[src/rtl/sap_program_counter.sv]
// ---------------------------------------------------------------------------
// sap_program_counter
//
// Program counter for the 16-bit SAP CPU. Holds the address of the next
// instruction. It is loaded from the shared system bus on jumps and advanced
// by STEP after each fetch.
//
// Priority per rising edge (rst high): [pc_restore] > pc_write > pc_inc > hold
//
// Ports:
//   clk        in   1      system clock, rising-edge active
//   rst        in   1      asynchronous reset, active-low
//   pc_write   in   1      load pc from bus on next rising edge
//   pc_inc     in   1      advance pc by STEP on next rising edge
//   bus        in   WIDTH  load / jump target
//   pc_save    in   1      (PC_SHADOW_EN only) copy resolved next pc to shadow
//   pc_restore in   1      (PC_SHADOW_EN only) reload pc from shadow
//   pc_out     out  WIDTH  current program counter, registered
//   pc_wrap    out  1      one-cycle pulse after an increment rolls over
//
// Optional feature macro: PC_SHADOW_EN (shadow register for interrupt
// entry/return). When undefined the shadow ports and register do not exist.
// ---------------------------------------------------------------------------
module sap_program_counter #(
    parameter int unsigned WIDTH       = 16,
    parameter logic [15:0] RESET_VALUE = 16'h0000,
    parameter int unsigned STEP        = 1
) (
    input  logic             clk,
    input  logic             rst,
    input  logic             pc_write,
    input  logic             pc_inc,
    input  logic [WIDTH-1:0] bus,
`ifdef PC_SHADOW_EN
    input  logic             pc_save,
    input  logic             pc_restore,
`endif
    output logic [WIDTH-1:0] pc_out,
    output logic             pc_wrap
);

    // Reset value truncated (or zero-extended) to the register width.
    localparam logic [WIDTH-1:0] RST_VAL  = WIDTH'(RESET_VALUE);
    // Step widened by one bit so the carry out of the top bit is visible.
    localparam logic [WIDTH:0]   STEP_EXT = (WIDTH + 1)'(STEP);

    logic [WIDTH-1:0] pc_q;
    logic [WIDTH-1:0] pc_d;
    logic             wrap_q;
    logic             wrap_d;
    logic [WIDTH:0]   sum_s;
    logic [WIDTH-1:0] resolved_s;
    logic             resolved_wrap_s;

    // Incrementer with carry-out; the top bit is the roll-over indication.
    assign sum_s = {1'b0, pc_q} + STEP_EXT;

    // Load / increment / hold resolution, before any shadow override.
    always_comb begin
        resolved_s      = pc_q;
        resolved_wrap_s = 1'b0;
        if (pc_write == 1'b1) begin
            resolved_s      = bus;
            resolved_wrap_s = 1'b0;
        end else if (pc_inc == 1'b1) begin
            resolved_s      = sum_s[WIDTH-1:0];
            resolved_wrap_s = sum_s[WIDTH];
        end else begin
            resolved_s      = pc_q;
            resolved_wrap_s = 1'b0;
        end
    end

`ifdef PC_SHADOW_EN
    logic [WIDTH-1:0] shadow_q;
    logic [WIDTH-1:0] shadow_d;

    // Restore overrides everything; save captures the value pc takes this
    // edge, but a simultaneous restore leaves the shadow untouched.
    always_comb begin
        pc_d     = resolved_s;
        wrap_d   = resolved_wrap_s;
        shadow_d = shadow_q;
        if (pc_restore == 1'b1) begin
            pc_d     = shadow_q;
            wrap_d   = 1'b0;
            shadow_d = shadow_q;
        end else if (pc_save == 1'b1) begin
            shadow_d = resolved_s;
        end else begin
            shadow_d = shadow_q;
        end
    end

    // Shadow register.
    always_ff @(posedge clk or negedge rst) begin
        if (!rst) begin
            shadow_q <= RST_VAL;
        end else begin
            shadow_q <= shadow_d;
        end
    end
`else
    // No shadow: next state is the plain load/increment/hold result.
    always_comb begin
        pc_d   = resolved_s;
        wrap_d = resolved_wrap_s;
    end
`endif

    // Program counter and wrap-pulse registers.
    always_ff @(posedge clk or negedge rst) begin
        if (!rst) begin
            pc_q   <= RST_VAL;
            wrap_q <= 1'b0;
        end else begin
            pc_q   <= pc_d;
            wrap_q <= wrap_d;
        end
    end

    assign pc_out  = pc_q;
    assign pc_wrap = wrap_q;

endmodule

[config.mk]
export PLATFORM = ihp-sg13g2
export DESIGN_NAME = sap_program_counter
export DESIGN_NICKNAME = d
export VERILOG_FILES = /design/src/rtl/sap_program_counter.sv
export SDC_FILE = /design/constraint.sdc
export NUM_CORES = 1
export LEC_CHECK = 0
export BUFFER_PORTS_ARGS = -buffer_cell sg13g2_buf_4
export CAP_MARGIN = 20
export CORE_AREA = 20 20 83 86
export CTS_CLUSTER_SIZE = 7
export DETAILED_ROUTE_END_ITERATION = 10
export DIE_AREA = 0 0 103 106
export PLACE_DENSITY = 0.75
export SYNTH_ARGS = -nofsm -noshare
export SYNTH_HDL_FRONTEND = slang
export SYNTH_SLANG_ARGS = --single-unit
export TNS_END_PERCENT = 10
[constraint.sdc]
create_clock -name clk -period 2.3 [get_ports clk]
set_input_delay 0.115 -clock clk [delete_from_list [all_inputs] [get_ports clk]]
set_output_delay 0.115 -clock clk [all_outputs]
set_load 0.03 [all_outputs]
==> results.cfg, run 1 <==
[logic_synthesis]
synthDominantCellAreaShare_pct = 49.5
synth.net_count = 119
syn_area_per_cell_um2 = 17.0
synth_xor_area_share_pct = 13.8
synthCells = 99
synth.distinct_cells = 18
yosys.area_share.simple_pct = 23.3
synthMuxAreaShare_pct = 1.08
synth-compound-area-share_pct = 8.08
synth.largest_area_cell = dfrbpq_1
synth_comb_area_leader = simple AND/OR/NAND/NOR gates
yosysMostFrequentCell = nand2_1
ys.flop_type = dfrbpq_1
synth_seq_cells = 17
ys_top_cells_by_count = nand2_1, dfrbpq_1, o21ai_1
yosys-top-cells-area = dfrbpq_1, xnor2_1, o21ai_1
seq_area_frac_synth_pct = 49.5
yosysWarnings = 1
syn_area_um2 = 1680

[outcome]
status = finished clean

[drt]
wirelength_mm = 3.56
wl_metal4_um = 100
drt_iter0_drc = 38
wl_per_cell_um = 24.5
routed_via_density = 5.41
vias = 784
wl_metal3_mm = 1.63
maxUsedRoutingLayer = Metal4
firstDrtPassIters = 4
final_antenna_net_count = 0
wl_metal2_mm = 1.82
drc = 0

[worst_setup_path]
required_ns = 2.38
critical_path_class = reg -> reg
cp-end-kind = flip-flop
cp.arrival_ns = 1.40
path_cells = nand4_1 > buf_1 > nor4_2 > xnor2_1 > o21ai_1
crit_fanout = 7
max_stage_delay_ns = 0.34
crit_slowest_cell = nand4_1
crit_path_start_kind = flip-flop

[place]
io_buffers = 36
hpwl_mm = 2.87
dpl_cell_area_um2 = 2210
gp_congestion = 0.544

[clock_network]
cts_max_path_buffers = 2
cts_tree = built
cts_sinks = 17
insertion_delay_ns = 0.19
cts-resized-gates = 0
numCtsBuffers = 5
clockRootBuffer = buf_2
holdBufCountCts = 0
htree_levels = 2
clkSlewWorstSetupHoldPaths_ns = 0.06
cts_setup_buffers = 0

[layout]
fillers = 203
drive_above_1_share_pct = 31.7
fin_nets = 164
area_delta_synth_final_pct = 35.1
final_cell_area_um2 = 2280
diodes = 0

[global_route]
grt_pass1_wl_mm = 5.64
grt_usage_pct = 5.11
overflow = 0
grt_pass1_vias = 824
antenna_found_initial = 0
grt_max_degree = 9

[timing]
rsz0062_at_grt = false
drv_fanout = 0
finalClockSkew_ns = 0.00705
worst_pin_slew_ns = 0.411
finalMaxSlewViolations = 0
setup_viol = 0
fmax_mhz = 759
hold_violations = 0
tns_ns = 0
max-slew-margin-rel_pct = 83.6
fin_crit_sh_pct = 57.3
post-route-min-period_ns = 1.32

[die]
core-area_um2 = 3770
tap_cells = 0
start_util_pct = 44.6
dieArea_um2 = 10900
boundaryPins = 37
row_count = 16
die_h_um = 106
die_w_um = 103

[pwr]
vdd_ir_drop_max_v = 0.00171
pwr_density_cell_nw_per_um2 = 302
p_leak_nw = 108

[run]
max_cap_violations = 0

[worst_hold_path]
hold_class = in -> reg
## per-layer routing
layer,global-route usage (%),up-vias
Metal2,13.2,336
Metal1,-,439
Metal3,8.00,9
Metal4,0,0
Metal5,0,-
## worst paths after layout
path	startpoint	to	slack, ns	cells past startpoint
max reg2reg	pc_out[0]	pc_out[13]	0.98	5
min in group asynchronous	rst	pc_out[0]	0.10	1
min reg2reg	pc_out[15]	pc_wrap	0.38	2
max	pc_out[0]	pc_out[13]	0.98	5
min	bus[9]	pc_out[9]	0.08	3
max in group asynchronous	rst	pc_out[12]	1.92	2
## cell families (layout without fill, tap and decap cells)
| group | Yosys count | after routing |
|---|---|---|
| AND/OR/NAND/NOR | 40 | 40 |
| XOR/XNOR | 16 | 16 |
| AO/OA/AOI/OAI | 15 | 15 |
| buffers and inverters | 10 | 56 |
| multiplexers | 1 | 1 |
| flip-flops | 17 | 17 |
## placed cells by master (no fill, tap or decap), drive strengths merged
master,netlist,layout
and2,1,1
buf,6,49
dfrbpq,17,17
inv,4,7
mux2,1,1
nand2,19,19
nand3,3,3
nand4,4,4
nor2,2,2
nor2b,1,1
nor3,3,3
nor4,7,7
o21ai,15,15
xnor2,13,13
xor2,3,3
## final cells by class
cell class	count	area [µm²]	area share, %
Inverter	4	21.8	0.957
Clock inverter	3	16.3	0.718
Sequential cell	17	833	36.6
Clock buffer	5	45.4	1.99
Multi-Input combinational cell	72	778	34.2
Timing Repair Buffer	44	581	25.5
## critical path: cells and delay by family, from the launching register on
family                    cells  cell delay, ns
DFF                           1            0.25
buffers and inverters         1            0.22
AOI/OAI and AO/OA             1            0.07
and+or+nand+nor               2            0.53
xor gates and xnor gates      1            0.14
## per-stage QoR
step	utilization (%)	setup slack, ns	power [mW]	hold slack, ns	instances
6_report	60.3	0.983	0.688	0.0773	145
5_1_grt	60.3	0.870	0.723	0.0378	145
3_3_place_gp	58.7	1.05	0.576	0.279	137
3_5_place_dp	58.7	0.994	0.578	0.283	137
2_1_floorplan	-	1.21	0.511	0.212	99
4_1_cts	60.3	0.967	0.694	0.0646	145
## sequential cells by signal (all words and copies together) (netlist names)
name	cells
pc_out	16
pc_wrap	1
## where the power goes
| part | switching [mW] | internal (mW) | total (mW) |
|---|---|---|---|
| registers | 0.0217 | 0.425 | 0.447 |
| logic | 0.0633 | 0.0615 | 0.125 |
| clock network | 0.0693 | 0.0471 | 0.116 |
| total | 0.154 | 0.533 | 0.688 |
Power figures use the tool's default switching activity.
==> run 2, diff against run 1 <==
Settings changed: ABC_AREA set to 1, PLACE_DENSITY 0.75 to 0.74.
Clock period 2.3 ns to 1.3 ns, I/O delays scaled along.
==> results.cfg, run 2 <==
[drt]
wl_per_cell_um = 23.5
firstDrtPassIters = 4
final_antenna_net_count = 0
drt_iter0_drc = 57
vias = 980
wirelength_mm = 4.04
routed_via_density = 5.70
drc = 0

[timing]
drv_fanout = 0
fin_crit_sh_pct = 106
worst_pin_slew_ns = 0.231
fmax_mhz = 728
finalClockSkew_ns = 0.0111
setup_viol = 5
hold_violations = 0
finalMaxSlewViolations = 0
max-slew-margin-rel_pct = 90.8
rsz0062_at_grt = true
post-route-min-period_ns = 1.37
fin_ws_ns = -0.0733

[die]
boundaryPins = 37
dieArea_um2 = 10900
start_util_pct = 44.0
core-area_um2 = 3770
tap_cells = 0
row_count = 16
die_h_um = 106
die_w_um = 103

[pwr]
p_leak_nw = 102
vdd_ir_drop_max_v = 0.00950
p_total_mw = 1.29
pwr_density_cell_nw_per_um2 = 534

[clock_network]
cts_tree = built
cts_max_path_buffers = 2
clkSlewWorstSetupHoldPaths_ns = 0.07
holdBufCountCts = 0
insertion_delay_ns = 0.19
htree_levels = 2
clockRootBuffer = buf_2
numCtsBuffers = 5
cts_sinks = 17

[logic_synthesis]
synth_seq_cells = 17
syn_area_um2 = 1660
yosys-top-cells-area = dfrbpq_1, a22oi_1, o21ai_1
syn_area_per_cell_um2 = 15.7
ys.flop_type = dfrbpq_1
synth.net_count = 126
synth.distinct_cells = 19
seq_area_frac_synth_pct = 50.2
ys_top_cells_by_count = dfrbpq_1, o21ai_1, a22oi_1
synthCells = 106
yosysMostFrequentCell = dfrbpq_1
synth.largest_area_cell = dfrbpq_1
yosysWarnings = 1
synthDominantCellAreaShare_pct = 50.2

[worst_setup_path]
required_ns = 1.37
crit_path_start_kind = flip-flop
cp.arrival_ns = 1.45
r2r_cells = 10
critical_path_class = reg -> reg
cp-end-kind = flip-flop
crit_fanout = 3
rrSetupSlack_ns = -0.07

[layout]
final_cell_mix = buf_4, buf_1, o21ai_1
regArea_um2 = 840
final_common_cell = buf_4
area_delta_synth_final_pct = 45.5
finish.utilization_pct = 64.0
fin_nets = 191
multi_input_area_um2 = 749
largest_register_ffs = 16
drive_above_1_share_pct = 30.8
fillers = 194
diodes = 0

[global_route]
grt_pass1_vias = 953
overflow = 0
grt_pass1_wl_mm = 6.42
grt_max_degree = 9
grt_usage_pct = 5.39
antenna_found_initial = 0

[place]
hpwl_mm = 3.26
io_buffers = 36
gp_congestion = 0.528

[worst_hold_path]
hold_class = in -> async

[outcome]
status = finished, violations left
violations = setup timing

[run]
max_cap_violations = 0
## run 2: cell count changes in the layout (fill, tap and decap cells not counted), moves of 3 or more
cell / previous run / this run
nand2b_1: 0 / 5
dfrbpq_2: 0 / 4
nor4_2: 4 / 0
a22oi_1: 0 / 14
nand2_1: 18 / 8
xnor2_1: 13 / 4
nor2_1: 2 / 10
nor3_2: 0 / 3
buf_1: 8 / 25
dfrbpq_1: 17 / 13
inv_1: 7 / 11
## run 2: area by class of cell
cell class,count,area share [%]
Sequential cell,17,34.8
Clock inverter,3,0.676
Inverter,9,2.10
Clock buffer,5,1.88
Multi-Input combinational cell,76,31.0
Timing Repair Buffer,62,29.5
## run 2: layer usage
metal / GRT usage [%] / vias to the layer above / wire [µm]
Metal1: - / 517 / -
Metal2: 15.1 / 432 / 2250
Metal3: 7.60 / 31 / 1640
Metal4: 0 / 0 / 150
Metal5: 0 / - / 0
## run 2: final timing paths
check	from	to
setup / recovery	pc_out[1]	pc_out[15]
hold / removal	rst	pc_out[4]
setup reg to reg	pc_out[1]	pc_out[15]
hold reg to reg	pc_out[12]	pc_out[12]
max in group asynchronous	rst	pc_out[8]
min in group clk	bus[0]	pc_out[0]
## run 2: kinds of logic (layout without fill, tap and decap cells)
group                     count (synthesis)  after routing  synth area share (%)
and+or+nand+nor                          39             39                  21.4
xor gates and xnor gates                  6              6                  5.25
DFF                                      17             17                  50.2
buffers and inverters                    13             79                  4.70
AOI/OAI and AO/OA                        31             31                  18.4
## run 2: timing repair
action / CTS / global route
resized for setup: 1 / 1
endpoints found under the setup margin: 3 / 6
pin swaps: 2 / 2
setup buffers: 3 / 2
## run 2: critical path: stages (launching register included)
cell      delay [ns]
dfrbpq_2        0.20
nand2_2         0.06
nor3_2          0.08
nand4_1         0.15
nor3_2          0.11
nand3_1         0.15
nor3_2          0.14
buf_1           0.12
nand4_1         0.09
nor2b_2         0.11
nor2b_1         0.04
## run 2: where the power goes
part,internal (mW),switching [mW]
combinational,0.131,0.154
sequential,0.763,0.0287
clock,0.0836,0.130
## run 2: stage by stage
step | setup WS (ns) | instance area (µm²) | hold slack (ns) | cells | TNS (ns)
after floorplan | -0.246 | 1670 | 0.162 | 106 | -0.824
after detailed placement | -0.0577 | 2310 | 0.240 | 159 | -0.115
after global placement | 0.0273 | 2310 | 0.240 | 159 | 0
after global routing | -0.203 | 2410 | 0.0186 | 172 | -0.856
final | -0.0733 | 2410 | 0.0403 | 172 | -0.227
after CTS | -0.0138 | 2400 | 0.0332 | 170 | -0.0138
==> run 3, diff against run 2 <==
Settings changed: CAP_MARGIN 20 to not set, RECOVER_POWER set to 50.
==> results.cfg, run 3 (synthesized netlist as in run 2, its figures left out) <==
[timing]
timing.hold.ws_ns = 0.0474
worst_pin_slew_ns = 0.227
setup_viol = 5
fmax_mhz = 729
post-route-min-period_ns = 1.37
fin_ws_ns = -0.0720
finalClockSkew_ns = 0.0110
finalMaxSlewViolations = 0
rsz0062_at_grt = true
drv_fanout = 0
max-slew-margin-rel_pct = 91.0
hold_violations = 0
fin_crit_sh_pct = 106

[layout]
diodes = 0
finish.utilization_pct = 63.0
largest_register_ffs = 16
fin_nets = 191
drive_above_1_share_pct = 27.3
final_cell_mix = buf_4, buf_1, o21ai_1
stdcell_count = 172
area_delta_synth_final_pct = 43.3

[place]
detailedPlace.worstSlack_ns = -0.0577
io_buffers = 36
hpwl_mm = 3.26
dp_cells = 159
gp_congestion = 0.528

[clock_network]
cts_tree = built
clkSlewWorstSetupHoldPaths_ns = 0.06
holdBufCountCts = 0
numCtsBuffers = 5
insertion_delay_ns = 0.19
clockRootBuffer = buf_2
cts_sinks = 17
htree_levels = 2
cts_max_path_buffers = 2

[worst_setup_path]
crit_fanout = 3
timing.rr.end = pc_out[15]
critical_path_class = reg -> reg
required_ns = 1.37
cp-end-kind = flip-flop
rrSetupSlack_ns = -0.07
r2r_cells = 10
reg2reg_from = pc_out[1]
crit_path_start_kind = flip-flop
cp.arrival_ns = 1.44

[global_route]
antenna_found_initial = 0
overflow = 0
grt_pass1_wl_mm = 6.42
grt_usage_pct = 5.39
grt_pass1_vias = 953
grt_max_degree = 9

[die]
boundaryPins = 37
die_h_um = 106
core-area_um2 = 3770
die_w_um = 103
start_util_pct = 44.0
row_count = 16
dieArea_um2 = 10900
tap_cells = 0

[drt]
wirelength_mm = 4.03
drt_iter0_drc = 63
drc = 0
wl_per_cell_um = 23.4
vias = 966
firstDrtPassIters = 4
final_antenna_net_count = 0
routed_via_density = 5.62

[pwr]
pwr_density_cell_nw_per_um2 = 538
vdd_ir_drop_max_v = 0.00951
p_leak_nw = 103

[worst_hold_path]
min_path_cells = 3
hold_class = in -> reg
hold_end = pc_out[0]
holdCritStartpoint = bus[0]

[outcome]
violations = setup timing
status = finished, violations left

[run]
max_cap_violations = 0
[run 3: cell count changes in the layout (fill, tap and decap cells not counted), sizes merged]
cell / before / now
dlygate4sd2: 0 / 1
buf: 67 / 66
[run 3: power breakdown]
part / switching [mW] / internal [mW] / total, mW
clock network: 0.129 / 0.0835 / 0.212
logic: 0.154 / 0.122 / 0.276
registers: 0.0280 / 0.763 / 0.791
total: 0.311 / 0.969 / 1.28
[run 3: worst max-delay path, cell delays in order, from the launching register on]
cell,delay [ns]
dfrbpq_2,0.20
nand2_2,0.06
nor3_2,0.08
nand4_1,0.15
nor3_2,0.11
nand3_1,0.15
nor3_2,0.14
buf_1,0.12
nand4_1,0.09
nor2b_2,0.11
nor2b_1,0.04
[run 3: cell type report]
| class | count | area, µm² |
|---|---|---|
| fillers | 199 | 1400 |
| flip-flops and latches | 17 | 840 |
| multi-input cells | 76 | 749 |
| repair buffers | 62 | 677 |
| inverters | 9 | 50.8 |
| clock buffers | 5 | 45.4 |
| clock inverters | 3 | 16.3 |
[run 3: metal layers]
metal | global-route usage (%) | routed length, µm | share of wire [%] | up-vias
Metal5 | 0 | 0 | 0 | -
Metal4 | 0 | 99 | 2.5 | 0
Metal3 | 7.60 | 1630 | 40 | 23
Metal2 | 15.1 | 2300 | 57 | 427
Metal1 | - | - | - | 516
[run 3: what timing repair did]
action / in CTS / in global routing
setup buffers: 3 / 2
pin swaps: 2 / 2
resized for setup: 1 / 1
endpoints found under the setup margin: 3 / 6
[run 3: how the worst max path moves through the flow]
stage,startpoint,to
floorplan,pc_out[2],pc_out[15]
global placement,pc_out[2],pc_out[15]
detailed placement,pc_out[3],pc_out[15]
CTS,pc_out[1],pc_out[15]
global route,pc_out[1],pc_out[15]
finish,pc_out[1],pc_out[15]
[run 3: through the flow]
stage               cell area, µm²  setup TNS [ns]  power, mW
finish                        2380          -0.213       1.28
global route                  2380          -0.856       1.34
CTS                           2400         -0.0138       1.29
detailed placement            2310          -0.115       1.09
global placement              2310               0       1.08
floorplan                     1670          -0.824      0.937
